<file path="config.mk">
export PLATFORM = asap7
export DESIGN_NAME = bnn_image_loader_flat
export DESIGN_NICKNAME = d
export VERILOG_FILES = /design/src/rtl/bnn_image_loader_if.sv /design/src/rtl/bnn_image_loader.sv /design/src/flat_wrapper.sv
export SDC_FILE = /design/constraint.sdc
export NUM_CORES = 1
export LEC_CHECK = 0
export BUFFER_PORTS_ARGS = -buffer_cell BUFx2_ASAP7_75t_R
export CELL_PAD_IN_SITES_DETAIL_PLACEMENT = 0
export CELL_PAD_IN_SITES_GLOBAL_PLACEMENT = 1
export CORE_UTILIZATION = 49
export CORNER = TC
export CTS_BUF_LIST = BUFx2_ASAP7_75t_R BUFx4_ASAP7_75t_R BUFx8_ASAP7_75t_R
export DETAILED_ROUTE_END_ITERATION = 10
export GPL_ROUTABILITY_DRIVEN = 0
export MAX_ROUTING_LAYER = M5
export PLACE_DENSITY_LB_ADDON = 0.1
export SLEW_MARGIN = 20
export SYNTH_ARGS = -nofsm -noshare
export SYNTH_HDL_FRONTEND = slang
export SYNTH_SLANG_ARGS = --single-unit
</file>
<file path="constraint.sdc">
# times in ps, capacitances in fF
create_clock -name clk -period 525 [get_ports clk]
set_clock_uncertainty 20 [all_clocks]
set_input_delay 105 -clock clk [delete_from_list [all_inputs] [get_ports clk]]
set_output_delay 105 -clock clk [all_outputs]
set_load 5 [all_outputs]
</file>
<file path="src/rtl/bnn_image_loader_if.sv">
// Byte-stream input and frame output bundle for the BNN image loader.
// The master side is the byte source plus the frame consumer; the slave side is the loader.
interface bnn_image_loader_if #(
  parameter int IMG_SIZE = 30
);
  localparam int IMG_BITS  = IMG_SIZE * IMG_SIZE;
  localparam int NUM_BYTES = (IMG_BITS + 7) / 8;
  localparam int CNT_W     = $clog2(NUM_BYTES);

  logic [7:0]          in_data;
  logic                in_sof;
  logic                in_valid;
  logic                in_ready;
  logic [IMG_BITS-1:0] img;
  logic                img_valid;
  logic                img_ready;
  logic [CNT_W-1:0]    byte_cnt;
  logic                sof_err;

  modport master (
    output in_data, in_sof, in_valid, img_ready,
    input  in_ready, img, img_valid, byte_cnt, sof_err
  );

  modport slave (
    input  in_data, in_sof, in_valid, img_ready,
    output in_ready, img, img_valid, byte_cnt, sof_err
  );
endinterface

</file>
<file path="src/rtl/bnn_image_loader.sv">
// Assembles an MSB-first byte stream into a flat binary frame and holds it
// stable for the network stage until it is accepted.
module bnn_image_loader #(
  parameter int IMG_SIZE = 30
) (
  input logic              clk,
  input logic              rst_n,
  bnn_image_loader_if.slave bus
);
  localparam int IMG_BITS  = IMG_SIZE * IMG_SIZE;
  localparam int NUM_BYTES = (IMG_BITS + 7) / 8;
  localparam int CNT_W     = $clog2(NUM_BYTES);
  localparam int TAIL_BITS = IMG_BITS - 8 * (NUM_BYTES - 1);
  localparam logic [CNT_W-1:0] LAST_IDX = CNT_W'(NUM_BYTES - 1);

  typedef enum logic {S_LOAD, S_FULL} state_t;

  state_t              r_state;
  logic                r_in_ready;
  logic                r_img_valid;
  logic                r_sof_err;
  logic [CNT_W-1:0]    r_byte_cnt;
  logic [IMG_BITS-1:0] r_img;

  logic                w_accept;
  logic [CNT_W-1:0]    w_idx;

  assign w_accept = bus.in_valid & r_in_ready;
  // A start-of-frame byte always lands in slot 0, whatever the count says.
  assign w_idx    = bus.in_sof ? '0 : r_byte_cnt;

  always_ff @(posedge clk or negedge rst_n) begin
    if (!rst_n) begin
      r_state     <= S_LOAD;
      r_in_ready  <= 1'b1;
      r_img_valid <= 1'b0;
      r_sof_err   <= 1'b0;
      r_byte_cnt  <= '0;
      r_img       <= '0;
    end else begin
      case (r_state)
        S_LOAD: begin
          if (w_accept) begin
            if (bus.in_sof && (r_byte_cnt != '0)) r_sof_err <= 1'b1;
            for (int k = 0; k < NUM_BYTES - 1; k++) begin
              if (w_idx == CNT_W'(k)) r_img[IMG_BITS-1-8*k -: 8] <= bus.in_data;
            end
            if (w_idx == LAST_IDX) begin
              // Only the upper bits of the final byte carry pixels.
              r_img[TAIL_BITS-1:0] <= bus.in_data[7 -: TAIL_BITS];
              r_byte_cnt  <= '0;
              r_state     <= S_FULL;
              r_in_ready  <= 1'b0;
              r_img_valid <= 1'b1;
            end else begin
              r_byte_cnt <= w_idx + CNT_W'(1);
            end
          end
        end
        S_FULL: begin
          if (bus.img_ready) begin
            r_state     <= S_LOAD;
            r_in_ready  <= 1'b1;
            r_img_valid <= 1'b0;
          end
        end
      endcase
    end
  end

  assign bus.in_ready  = r_in_ready;
  assign bus.img_valid = r_img_valid;
  assign bus.img       = r_img;
  assign bus.byte_cnt  = r_byte_cnt;
  assign bus.sof_err   = r_sof_err;
endmodule

</file>
<file path="src/flat_wrapper.sv">
// flat-port wrapper written by rule: the top's interface ports become plain ports
module bnn_image_loader_flat 
#(
  parameter int IMG_SIZE = 30
)
  (clk, rst_n, bus_in_data, bus_in_sof, bus_in_valid, bus_img_ready, bus_in_ready, bus_img, bus_img_valid, bus_byte_cnt, bus_sof_err);
  bnn_image_loader_if #(.IMG_SIZE(IMG_SIZE)) bus_i ();
  input logic clk;
  input logic rst_n;
  input wire logic [$bits(bus_i.in_data)-1:0] bus_in_data;
  input wire logic [$bits(bus_i.in_sof)-1:0] bus_in_sof;
  input wire logic [$bits(bus_i.in_valid)-1:0] bus_in_valid;
  input wire logic [$bits(bus_i.img_ready)-1:0] bus_img_ready;
  output wire logic [$bits(bus_i.in_ready)-1:0] bus_in_ready;
  output wire logic [$bits(bus_i.img)-1:0] bus_img;
  output wire logic [$bits(bus_i.img_valid)-1:0] bus_img_valid;
  output wire logic [$bits(bus_i.byte_cnt)-1:0] bus_byte_cnt;
  output wire logic [$bits(bus_i.sof_err)-1:0] bus_sof_err;
  assign bus_i.in_data = bus_in_data;
  assign bus_i.in_sof = bus_in_sof;
  assign bus_i.in_valid = bus_in_valid;
  assign bus_i.img_ready = bus_img_ready;
  assign bus_in_ready = bus_i.in_ready;
  assign bus_img = bus_i.img;
  assign bus_img_valid = bus_i.img_valid;
  assign bus_byte_cnt = bus_i.byte_cnt;
  assign bus_sof_err = bus_i.sof_err;
  bnn_image_loader #(.IMG_SIZE(IMG_SIZE)) u_core (.clk(clk), .rst_n(rst_n), .bus(bus_i));
endmodule
</file>
==> results, run 1 <==
- The flow ran to the end, and the final reports show no timing, DRC or antenna violations.
- Clock latency on the worst-skew pair, taken at its later pin, is 99 ps.
- The floorplan step set the die width to 36.9 um.
- The critical path is of the reg -> out type.
- The number of different library cells in the post-synthesis netlist is 37.
- Data on the critical path arrives at its endpoint at 313 ps.
- The number of nets in the layout is 5854.
- In this run the number of H-tree levels came out at 3.
- The detailed-routed wire length on M4 is 2.65 mm.
- The maximum vdd ir drop is approximately 2400 uV.
- The summed instance area of the synthesized netlist is between 500 and 600 um2.
- The library cell used most frequently in the layout, excluding fill and tap cells, is BUFx2_ASAP7_75t_R.
- After detailed routing, the number of remaining DRC violations is 0.
- The post-detailed-route wirelength per cell is 2.76 um.
- The cell type of the slowest stage on the worst timing path is DFFASRHQNx1_ASAP7_75t_R.
- The clock net in this run drives a total of 911 sinks.
- Subtracting the final worst setup slack from the clock period gives 438 ps.
- In this run, synthesis produced a sequential element count of 911.
- For this design the top-level I/O count stands at 923.
- STA classifies the critical path startpoint as a register.
- The most used flip-flop cell after synthesis is DFFASRHQNx1_ASAP7_75t_R.
- The count of buffers added by post-CTS timing repair for setup is 0.
- Setup violations remaining at the end of the flow were counted as 0.
- The highest cell delay on the worst timing path is around 110 ps.
- For this run, the number of Yosys warnings is 1.
- The final route contains approximately 43000 vias.
- The number of buffers inserted by hold repair at cts is 2.
- No sink is reached through more buffers than the 3 on the longest clock path.
- The power per standard cell area is 5860 nW/um2.
- The final setup slack of the worst path is 87.4 ps.
- In the final layout, flip-flops and latches occupy 345 um2.
- The highest metal layer with signal wires is M5.
- Clock tree synthesis selected as its root buffer the cell BUFx8_ASAP7_75t_R.
- After detailed placement, the total cell area comes to between 600 and 700 um2.
- The leakage power is 611 nW.
- Clock tree synthesis inserted a total of roughly 110 buffers.
- The relative slew slack is 12.1%.
- In this run the biggest area consumer among cell types represents 57.9% of the synthesized area.
- The final hold violation count is 0.
- The min-delay analysis places its worst path in the category in -> async.
- The share of synthesized area occupied by flip-flops and latches is 57.9%.
- The core region is between 1000 and 1500 um2.
- After global routing the overflow that remains totals 0.
- Entering global routing, the biggest net connects 106 pins.
- The die boundary height is 36.9 um.
- Dividing the synthesized area by the synthesized cell count gives 0.145 um2.
- The fraction of registers with async set/reset is 100%.
- The first routing iteration left roughly 1200 violations.
- The final cell area excluding filler cells is around 700 um2.
- The standard-cell row count is between 100 and 150.
- Of all nets on the critical path, the largest fanout is 13.
- The number of cells produced by synthesis is approximately 4000.
- The top cell types in the final layout, fill and taps aside, are BUFx2_ASAP7_75t_R, DFFASRHQNx1_ASAP7_75t_R, TIEHIx1_ASAP7_75t_R, INVx1_ASAP7_75t_R, AO21x1_ASAP7_75t_R.
- The highest attainable clock frequency is between 2 and 2.5 GHz.
- The M2 wire length is 5.99 mm.
- The required time of the worst setup path is 400 ps.
- The number of search-and-repair iterations in the first detailed-routing pass is 5.
- The starting density of the core is 49.6%.
- After routing, the total negative slack on setup checks comes to 0 ps.
- At the pin with the least slew margin, the transition time is 281 ps.
- The synthesized design spends more area on one cell type than any other, namely DFFASRHQNx1_ASAP7_75t_R.
- In this run, post-CTS repair resized a total of 0 instances.
- Setup repair after global routing left no endpoint under its margin.
- Global routing consumed, over all layers together, between 10% and 20% of the routing resources.
- The kind of capture point of the worst setup path is an output pin.
- In this run the critical register-to-register path is launched from u_core.bus.byte_cnt[0]$_DFFE_PN0P_.
- After legalization and detailed placement, the total HPWL measured 12.2 mm.
- The count of nets left with antenna violations once routing finished came out at 0.
- After synthesis, the cell types taking the most area are DFFASRHQNx1_ASAP7_75t_R, AO21x1_ASAP7_75t_R, NOR2x1_ASAP7_75t_R.
- The via count of the first global-routing pass came to 37363.
- The critical path goes through INVx2 -> BUFx2.
- The fill cell instance count of the final layout is between 6000 and 7000.
- Relative to the synthesized area, the layout overhead comes to 20.4%.
- In this run the worst setup path begins at u_core.bus.byte_cnt[4]$_DFFE_PN0P_.
- Of the cells placed in the final design, the portion with a size suffix greater than 1 is ~22%.
- The global-route wire length before repair is 24.2 mm.
- TritonCTS built the clock tree.
- The die area is 1360 um2.
- For this run, the share of the core covered by cells in the final layout is 59.7%.
- OpenSTA, run right after detailed placement, puts the worst setup slack at 36.8 ps.
- The share of the clock period used by the worst path is 83.3%.
- During placement, the flow inserted port buffers numbering 922.
- The count of pins over their slew limit is 0.
- The overall routed net length is ~17 mm.
- The per-cell via count in the routed design is 6.95.
- The antenna cell count is 0.
- The sum of M3 wire segment lengths after detailed routing is around 7.9 mm.
- Max-cap violations in this run came to 0.
- The combined area of the multi-input logic cells is 181 um2.
- The clock slew at the register clock pins of the worst setup and hold paths is 16 ps.
## state kept, by name, summed over array words and instances (netlist names)
register,flops
u_core.bus.in_ready,1
u_core.r_state,1
u_core.bus.byte_cnt,7
u_core.bus.img_valid,1
u_core.bus.img,900
u_core.bus.sof_err,1
## cell families after synthesis
logic type	after synthesis	share of synthesized area [%]
AO/OA/AOI/OAI	916	13.6
XOR/XNOR	2	0.0537
AND/OR/NAND/NOR	1083	16.7
buffers and inverters	1205	11.8
other	1	0.00733
flip-flops	911	57.9
## path summary, 6_finish.rpt
path,to,slack (ps),depth (start not counted)
worst max-delay path,bus_byte_cnt[4],87,2
worst max register to register,u_core.bus.img[647]$_DFFE_PN0P_,88,5
worst min register to register,u_core.bus.sof_err$_DFFE_PN0P_,37,1
worst min-delay path,u_core.bus.img[469]$_DFFE_PN0P_,18,3
min in group clk,u_core.r_state$_DFF_PN0_,18,3
max in group asynchronous,u_core.bus.img[230]$_DFFE_PN0P_,245,5
## worst max-delay path, delay by kind of cell (launching register included)
family   cells  cell delay, ps
flops        1             114
buf+inv      2              94
## synthesized netlist by cell type (2+ instances only)
library cell / instances
DFFASRHQNx1_ASAP7_75t_R: 911
INVx1_ASAP7_75t_R: 909
AO21x1_ASAP7_75t_R: 882
NOR2x1_ASAP7_75t_R: 827
BUFx2_ASAP7_75t_R: 111
AND3x1_ASAP7_75t_R: 106
BUFx6f_ASAP7_75t_R: 93
BUFx3_ASAP7_75t_R: 59
AND2x4_ASAP7_75t_R: 48
NAND2x1_ASAP7_75t_R: 29
AND2x2_ASAP7_75t_R: 24
BUFx4f_ASAP7_75t_R: 20
AND4x1_ASAP7_75t_R: 18
OA21x2_ASAP7_75t_R: 17
AO21x2_ASAP7_75t_R: 10
AND5x1_ASAP7_75t_R: 9
INVx2_ASAP7_75t_R: 6
BUFx12f_ASAP7_75t_R: 5
AND4x2_ASAP7_75t_R: 4
AND5x2_ASAP7_75t_R: 4
OAI21x1_ASAP7_75t_R: 4
OR4x1_ASAP7_75t_R: 3
NOR2x2_ASAP7_75t_R: 2
OR2x2_ASAP7_75t_R: 2
OR3x1_ASAP7_75t_R: 2
XNOR2x2_ASAP7_75t_R: 2
## where the power goes
group          leakage [nW]  internal (W)  switching, W
Sequential              183       0.00186     0.0000657
Combinational           392      0.000187      0.000408
Clock                  36.1      0.000954      0.000740
Total                   611       0.00300       0.00121
## area by class of cell
cell class	instances	area share [%]
Clock inverter	13	0.122
Tap cell	321	1.30
Timing Repair Buffer	992	10.5
Clock buffer	172	3.71
Sequential cell	911	48.1
Inverter	917	5.60
Multi-Input combinational cell	2001	25.2
Tie cell	911	5.55
## stage by stage
step                      cells  power [W]  hold slack (ps)
after floorplan            5028    0.00237             33.7
after global placement     6049    0.00255             36.1
after detailed placement   6049    0.00256             37.2
after CTS                  6236    0.00421             4.17
after global routing       6238    0.00432             9.31
final                      6238    0.00421             18.1
## metal layers
layer,vias up,global-route usage [%]
M1,14880,-
M2,24089,35.3
M3,3740,28.2
M4,670,6.02
M5,0,3.42
M6,0,-
M7,-,-
Note: power is estimated with default switching activity, not from simulation.
==> run 2, diff against run 1 <==
--- a/config.mk
+++ b/config.mk
@@ -8,7 +8,7 @@
 export BUFFER_PORTS_ARGS = -buffer_cell BUFx2_ASAP7_75t_R
 export CELL_PAD_IN_SITES_DETAIL_PLACEMENT = 0
 export CELL_PAD_IN_SITES_GLOBAL_PLACEMENT = 1
-export CORE_UTILIZATION = 49
+export CORE_UTILIZATION = 41
 export CORNER = TC
 export CTS_BUF_LIST = BUFx2_ASAP7_75t_R BUFx4_ASAP7_75t_R BUFx8_ASAP7_75t_R
 export DETAILED_ROUTE_END_ITERATION = 10
==> constraint.sdc (replaced) <==
# times in ps, capacitances in fF
create_clock -name clk -period 350 [get_ports clk]
set_clock_uncertainty 20 [all_clocks]
set_input_delay 70 -clock clk [delete_from_list [all_inputs] [get_ports clk]]
set_output_delay 70 -clock clk [all_outputs]
set_load 5 [all_outputs]
==> results, run 2 (synthesized netlist as in run 1, its figures left out) <==
- The total internal power came to 0.00461 W (was 0.00300 W).
- The remaining design rule violation count is 0 (unchanged).
- The data arrival time at the worst-slack endpoint is 415 ps (was 313 ps).
- The standard-cell row count is 141 (was 128).
- Status: completed (unchanged).
- The global-route usage over all layers was 17.4% (was 19.2%).
- The overall routed net length came to 18.5 mm (was 17.2 mm).
- The via count of the first global-routing pass is 38004 (was 37363).
- The critical setup path kind was reg -> reg (was reg -> out).
- The I/O pin total came to 923 (unchanged).
- The relative area change from synthesis to final layout is 23.8% (was 20.4%).
- The final-layout setup total negative slack is 0 ps (unchanged).
- The total congestion overflow after global routing is 0 (unchanged).
- The post-layout minimum cycle time is ~340 ps.
- The share of the core filled with cells in the final layout was 50.9% (was 59.7%).
- The CTS buffer count came to 111 (was 107).
- The clock network fraction of total power was 41.1% (was 40.2%).
- The sum of M3 wire segment lengths after detailed routing was 8.58 mm (was 7.94 mm).
- The power share of the sequential group is 44.4% (was 45.6%).
- The global-route wire length before repair came to 25.8 mm (was 24.2 mm).
- The power per standard cell area was 8750 nW/um2 (was 5860 nW/um2).
- The share of power burned in combinational logic is 14.4% (was 14.1%).
- The cell type of the slowest stage on the worst timing path is DFFASRHQNx1_ASAP7_75t_R (unchanged).
- The source of the worst register-to-register timing path was u_core.bus.byte_cnt[1]$_DFFE_PN0P_ (was u_core.bus.byte_cnt[0]$_DFFE_PN0P_).
- The maximum number of buffers from clock root to sink is 3 (unchanged).
- The remaining antenna violation count after routing is 0 (unchanged).
- The class of the tightest hold or removal check was in -> reg (was in -> async).
- The starting density of the core came to 41.1% (was 49.6%).
- The detailed-routed wire length on M4 is 2.19 mm (was 2.65 mm).
- The pin count of the biggest net entering global routing is 75 (was 106).
- The final-layout worst hold slack is 12.3 ps (was 18.1 ps).
- Cell-by-cell trace of the critical path: BUFx6f -> NOR2x2 -> AND5x1 -> BUFx6f -> AND3x1 -> BUFx6f -> NOR2x1 -> AO21x1 (was INVx2 -> BUFx2).
- The leakage power is 651 nW (was 611 nW).
- The half-perimeter wire length after detailed placement came to 13.2 mm (was 12.2 mm).
- The total vias in the final route is 43980 (was 43379).
- The commonest non-fill, non-tap cell in the layout is BUFx2_ASAP7_75t_R (unchanged).
- The post-detailed-route wirelength per cell is 2.88 um (was 2.76 um).
- The core region area is 1450 um2 (was 1200 um2).
- The fill cell instance count of the final layout is 8173 (was 6873).
- The first element of the critical path is u_core.bus.byte_cnt[1]$_DFFE_PN0P_ (was u_core.bus.byte_cnt[4]$_DFFE_PN0P_).
- The area taken by flip-flops and latches is 345 um2 (unchanged).
- The clock latency on the worst-skew pair is 102 ps (was 99 ps).
- RSZ-0062 raised after global routing: false (unchanged).
- The initial DRC count came to 1144 (was 1199).
- The number of port buffers is 922 (unchanged).
- The antenna cell count was 0 (unchanged).
- The share of the clock period used by the worst path is 98.2%.
- The number of nets in the layout was 6001 (was 5854).
- The number of endpoints failing setup at the final stage is 0 (unchanged).
- The required time of the worst setup path is 421 ps (was 400 ps).
- The switching share of total power was 28.8% (about the same).
- The reported max-cap violation count came to 0 (unchanged).
- The clock tree from TritonCTS is built (unchanged).
- The M2 wire length is 6.96 mm (was 5.99 mm).
- The kind of capture point of the worst setup path is a register (was output pin).
- The clock root buffer was BUFx8_ASAP7_75t_R (unchanged).
- The worst slack at placement is 1.59 ps (was 36.8 ps).
- Timing would allow up to 2.91 GHz.
- The final setup slack of the worst path is 6.14 ps (was 87.4 ps).
- The clock slew at the register clock pins of the worst setup and hold paths is 16 ps (about the same).
- The number of flip-flops in the largest register is 900 (unchanged).
- The launching element type of the critical path is a register (unchanged).
- The count of pins over their slew limit is 0 (unchanged).
- The per-cell via count in the routed design was 6.84 (was 6.95).
- The transition time of the tightest slew-check pin is 182 ps (was 281 ps).
- The die area was 1610 um2 (was 1360 um2).
- The start point of the worst hold path is bus_in_data[2].
- The width of the chip is 40.2 um (was 36.9 um).
- The final hold violation count is 0 (unchanged).
- The fraction of layout cells with a size suffix above 1 is 24.1% (was 22.0%).
- The highest cell delay on the worst timing path is 69 ps (was 114 ps).
- The maximum fanout count along the critical path is 16 (was 13).
- The die boundary height is 40.2 um (was 36.9 um).
- The clock sink count is 911 (unchanged).
- The level count of the clock H-tree is 3 (unchanged).
- The combined area of the multi-input logic cells is 181 um2 (about the same).
- The relative slew slack is 43.0% (was 12.1%).
- Counting stages on the worst path, the most repeated cell is BUFx6f_ASAP7_75t_R.
- The maximum vdd ir drop is 8340 uV (was 2380 uV).
- Highest-count cells in the layout ignoring fill and taps: BUFx2_ASAP7_75t_R, DFFASRHQNx1_ASAP7_75t_R, TIEHIx1_ASAP7_75t_R, INVx1_ASAP7_75t_R, AO21x1_ASAP7_75t_R (unchanged).
- The net switching component of the power is 0.00186 W (was 0.00121 W).
- The number of search-and-repair iterations in the first detailed-routing pass is 5 (unchanged).
## run 2: through the flow
step | cell area (um2) | power (W) | std cells
final | 739 | 0.00647 | 6430
after global routing | 739 | 0.00664 | 6430
after CTS | 738 | 0.00648 | 6421
after detailed placement | 706 | 0.00386 | 6190
after global placement | 706 | 0.00386 | 6190
after floorplan | 637 | 0.00355 | 5028
## run 2: critical path, delay by kind of cell, from the launching register on
kind	cells	cell delay (ps)
AO/OA/AOI/OAI	1	24
buffers and inverters	3	89
flip-flops	1	69
AND/OR/NAND/NOR	4	117
## run 2: layer usage
layer | track usage [%] | share of wire (%)
M2 | 32.1 | 38
M3 | 25.9 | 46
M4 | 4.58 | 12
M5 | 3.55 | 4.2
M6 | - | 0
M7 | - | 0
## run 2: path summary, 6_finish.rpt
path	to	cells past startpoint	slack, ps
setup reg to reg	u_core.bus.img[709]$_DFFE_PN0P_	8	6
max in group asynchronous	u_core.bus.img[484]$_DFFE_PN0P_	3	197
hold reg to reg	u_core.bus.sof_err$_DFFE_PN0P_	1	39
min in group asynchronous	u_core.bus.img[858]$_DFFE_PN0P_	3	13
hold / removal	u_core.bus.img[126]$_DFFE_PN0P_	3	12
setup / recovery	u_core.bus.img[709]$_DFFE_PN0P_	8	6
## run 2: layout make-up
type | instances | area share, %
clock inverters | 15 | 0.172
tie cells | 911 | 5.39
repair buffers | 1135 | 12.6
inverters | 917 | 5.45
clock buffers | 187 | 3.83
multi-input cells | 2001 | 24.5
flip-flops and latches | 911 | 46.7
well taps | 353 | 1.39
## run 2: power by group through the flow
| stage | registers [W] | clock network (W) | logic, W |
|---|---|---|---|
| 2_1_floorplan | 0.00293 | 0 | 0.000622 |
| 3_3_place_gp | 0.00294 | 0 | 0.000924 |
| 3_5_place_dp | 0.00294 | 0 | 0.000926 |
| 4_1_cts | 0.00288 | 0.00267 | 0.000938 |
| 5_1_grt | 0.00288 | 0.00278 | 0.000979 |
| 6_report | 0.00288 | 0.00266 | 0.000934 |
## run 2: timing repair
item                       CTS  global route
hold buffers                20             0
setup endpoints to repair   14            45
gates resized for setup      5             3
hold endpoints to repair    84             0
setup buffers                9             9
pin swaps                    0             2
==> run 3, diff against run 2 <==
--- a/config.mk
+++ b/config.mk
@@ -6,9 +6,10 @@
 export NUM_CORES = 1
 export LEC_CHECK = 0
 export BUFFER_PORTS_ARGS = -buffer_cell BUFx2_ASAP7_75t_R
-export CELL_PAD_IN_SITES_DETAIL_PLACEMENT = 0
-export CELL_PAD_IN_SITES_GLOBAL_PLACEMENT = 1
-export CORE_UTILIZATION = 41
+export CELL_PAD_IN_SITES_DETAIL_PLACEMENT = 1
+export CELL_PAD_IN_SITES_GLOBAL_PLACEMENT = 2
+export CORE_ASPECT_RATIO = 1.1
+export CORE_UTILIZATION = 34
 export CORNER = TC
 export CTS_BUF_LIST = BUFx2_ASAP7_75t_R BUFx4_ASAP7_75t_R BUFx8_ASAP7_75t_R
 export DETAILED_ROUTE_END_ITERATION = 10
==> results, run 3 (synthesized netlist as in run 1, its figures left out) <==
- Status: completed (unchanged).
- The fraction of layout cells with a size suffix above 1 was 24.3% (was 24.1%).
- The number of endpoints failing setup at the final stage was 0 (unchanged).
- The commonest non-fill, non-tap cell in the layout is BUFx2_ASAP7_75t_R (unchanged).
- The total internal power is 0.00460 W (was 0.00461 W).
- The global-route usage over all layers is 15.7% (was 17.4%).
- The post-layout minimum cycle time came to 342 ps (was 344 ps).
- The total vias in the final route is 44421 (was 43980).
- The maximum vdd ir drop is 5220 uV (was 8340 uV).
- The remaining design rule violation count was 0 (unchanged).
- The power share of the sequential group is 44.4% (about the same).
- The via count of the first global-routing pass was 39476 (was 38004).
- The final non-filler cell total is 6497 (was 6430).
- The half-perimeter wire length after detailed placement is 14.5 mm (was 13.2 mm).
- The clock root buffer is BUFx8_ASAP7_75t_R (unchanged).
- The start point of the worst hold path was bus_in_data[4] (was bus_in_data[2]).
- RSZ-0062 raised after global routing: true (was false).
- The core region area was 1750 um2 (was 1450 um2).
- The highest attainable clock frequency is 2.92 GHz (was 2.91 GHz).
- The transition time of the tightest slew-check pin is 184 ps (was 182 ps).
- The number of placed instances, taps included is 6270 (was 6190).
- The switching share of total power is 28.9% (was 28.8%).
- The width of the chip was 41.9 um (was 40.2 um).
- The share of power burned in combinational logic is 14.6% (was 14.4%).
- The level count of the clock H-tree came to 3 (unchanged).
- The terminus of the critical flop-to-flop path is u_core.bus.img[878]$_DFFE_PN0P_ (was u_core.bus.img[709]$_DFFE_PN0P_).
- The per-cell via count in the routed design is 6.84 (about the same).
- The remaining antenna violation count after routing came to 0 (unchanged).
- The clock slew at the register clock pins of the worst setup and hold paths is 17 ps (was 16 ps).
- The number of search-and-repair iterations in the first detailed-routing pass came to 4 (was 5).
- The clock tree from TritonCTS is built (unchanged).
- The overall routed net length was 19.9 mm (was 18.5 mm).
- The sum of buffers and inverters on the critical path is 4 (was 3).
- The placed instance area was 711 um2 (was 706 um2).
- The die boundary height is 45.9 um (was 40.2 um).
- The die area is 1930 um2 (was 1610 um2).
- The critical setup path kind was reg -> reg (unchanged).
- The final setup slack of the worst path is 7.98 ps (was 6.14 ps).
- The worst hold path endpoint was u_core.bus.img[160]$_DFFE_PN0P_ (was u_core.bus.img[126]$_DFFE_PN0P_).
- The net switching component of the power is 0.00188 W (was 0.00186 W).
- The number of cells on the worst hold path came to 3 (unchanged).
- The category of cells accounting for the largest share of critical-path delay is buffers and inverters (was simple AND/OR/NAND/NOR gates).
- The cell repeated most along the worst path is BUFx3_ASAP7_75t_R (was BUFx6f_ASAP7_75t_R).
- The internal reg-to-reg setup slack came to 8 ps (was 6 ps).
- The starting density of the core is 34.2% (was 41.1%).
- The relative area change from synthesis to final layout came to 24.4% (was 23.8%).
- The highest cell delay on the worst timing path is 62 ps (was 69 ps).
- The cell type of the slowest stage on the worst timing path is DFFASRHQNx1_ASAP7_75t_R (unchanged).
- The final cell area excluding filler cells was 743 um2 (was 739 um2).
- The kind of capture point of the worst setup path is a register (unchanged).
- The leakage power was 655 nW (was 651 nW).
- The standard-cell row count is 162 (was 141).
- The I/O pin total was 923 (unchanged).
- The post-detailed-route wirelength per cell is 3.07 um (was 2.88 um).
- The total congestion overflow after global routing is 0 (unchanged).
- The clock sink count is 911 (unchanged).
- The M2 wire length came to 7.87 mm (was 6.96 mm).
- Cell-by-cell trace of the critical path: BUFx3 -> BUFx3 -> AO21x1 -> BUFx3 -> AND2x2 -> AND3x1 -> BUFx6f -> NOR2x1 -> AO21x1 (was BUFx6f -> NOR2x2 -> AND5x1 -> BUFx6f -> AND3x1 -> BUFx6f -> NOR2x1 -> AO21x1).
- The antenna cell count is 0 (unchanged).
- The initial DRC count is 858 (was 1144).
- The launching element type of the critical path is a register (unchanged).
- The source of the worst register-to-register timing path is u_core.bus.byte_cnt[2]$_DFFE_PN0P_ (was u_core.bus.byte_cnt[1]$_DFFE_PN0P_).
- The count of pins over their slew limit was 0 (unchanged).
- The pin count of the biggest net entering global routing is 78 (was 75).
- The class of the tightest hold or removal check is in -> reg (unchanged).
- The number of port buffers came to 922 (unchanged).
- The global-route wire length before repair is 27.6 mm (was 25.8 mm).
- The required time of the worst setup path is 412 ps (was 421 ps).
- The worst slack at placement is -15.8 ps (was 1.59 ps).
- The power per standard cell area was 8730 nW/um2 (was 8750 nW/um2).
- The clock network fraction of total power is 41.0% (was 41.1%).
- The number of nets in the layout came to 6016 (was 6001).
- The maximum fanout count along the critical path is 16 (unchanged).
- The clock latency on the worst-skew pair was 105 ps (was 102 ps).
- The number of flip-flops in the largest register came to 900 (unchanged).
- The final hold violation count is 0 (unchanged).
- The maximum number of buffers from clock root to sink is 3 (unchanged).
- The worst reg-to-reg path cell count is 9 (was 8).
- The reported max-cap violation count is 0 (unchanged).
- The share of the clock period used by the worst path was 97.7% (was 98.2%).
- The data arrival time at the worst-slack endpoint is 404 ps (was 415 ps).
- Highest-count cells in the layout ignoring fill and taps: BUFx2_ASAP7_75t_R, DFFASRHQNx1_ASAP7_75t_R, TIEHIx1_ASAP7_75t_R, INVx1_ASAP7_75t_R, AO21x1_ASAP7_75t_R (unchanged).
- The final-layout worst hold slack is 14.1 ps (was 12.3 ps).
- The sum of M3 wire segment lengths after detailed routing was 9.41 mm (was 8.58 mm).
- The CTS buffer count came to 110 (was 111).
- The detailed-routed wire length on M4 came to 1.98 mm (was 2.19 mm).
- The relative slew slack was 42.4% (was 43.0%).
==> run 3: per-layer routing <==
| layer | global-route usage [%] | vias to the layer above | share of wire (%) |
|---|---|---|---|
| M1 | - | 15216 | - |
| M2 | 28.6 | 25818 | 40 |
| M3 | 23.9 | 2705 | 47 |
| M4 | 4.19 | 682 | 9.9 |
| M5 | 2.58 | 0 | 3.3 |
| M6 | - | 0 | 0 |
| M7 | - | - | 0 |
==> run 3: power groups by stage <==
| stage | clock network, W | logic, W | registers (W) |
|---|---|---|---|
| finish | 0.00266 | 0.000944 | 0.00288 |
| global route | 0.00280 | 0.000995 | 0.00288 |
| CTS | 0.00269 | 0.000954 | 0.00288 |
| detailed placement | 0 | 0.000941 | 0.00294 |
| global placement | 0 | 0.000938 | 0.00294 |
| floorplan | 0 | 0.000622 | 0.00293 |
==> run 3: worst max path at each step <==
stage	start	endpoint	slack, ps	cells after the start
3_3_place_gp	bus_in_sof	u_core.bus.img[858]$_DFFE_PN0P_	-11	8
4_1_cts	u_core.bus.byte_cnt[2]$_DFFE_PN0P_	bus_byte_cnt[2]	1	3
6_report	u_core.bus.byte_cnt[2]$_DFFE_PN0P_	u_core.bus.img[878]$_DFFE_PN0P_	8	9
3_5_place_dp	bus_in_sof	u_core.bus.img[857]$_DFFE_PN0P_	-16	8
2_1_floorplan	u_core.bus.byte_cnt[1]$_DFFE_PN0P_	u_core.bus.img[307]$_DFFE_PN0P_	26	8
5_1_grt	u_core.bus.byte_cnt[3]$_DFFE_PN0P_	bus_byte_cnt[3]	-0.04	3
==> run 3: per-stage QoR <==
stage / util [%] / total power [W] / TNS, ps
after floorplan: - / 0.00355 / 0
after global placement: 40.7 / 0.00388 / -502
after detailed placement: 40.7 / 0.00388 / -1080
after CTS: 42.5 / 0.00652 / 0
after global routing: 42.5 / 0.00667 / -0.0388
final: 42.5 / 0.00648 / 0
==> run 3: worst min-delay path, cell delays in order <==
cell and delay, ps:
BUFx2_ASAP7_75t_R 15, BUFx3_ASAP7_75t_R 33, AO21x1_ASAP7_75t_R 33
==> run 3: cell type report <==
cell class	instances	area, um2
tie cells	911	39.8
clock inverters	16	1.15
multi-input cells	2001	181
inverters	917	40.3
fillers	11305	1000
well taps	406	11.8
flip-flops and latches	911	345
repair buffers	1151	95.1
clock buffers	184	28.1
==> run 3: what timing repair did <==
action,4_1_cts,5_1_grt
resized for setup,12,4
cloned,0,0
setup endpoints to repair,7,16
hold endpoints to repair,110,0
setup buffers,8,0
hold buffers,19,0
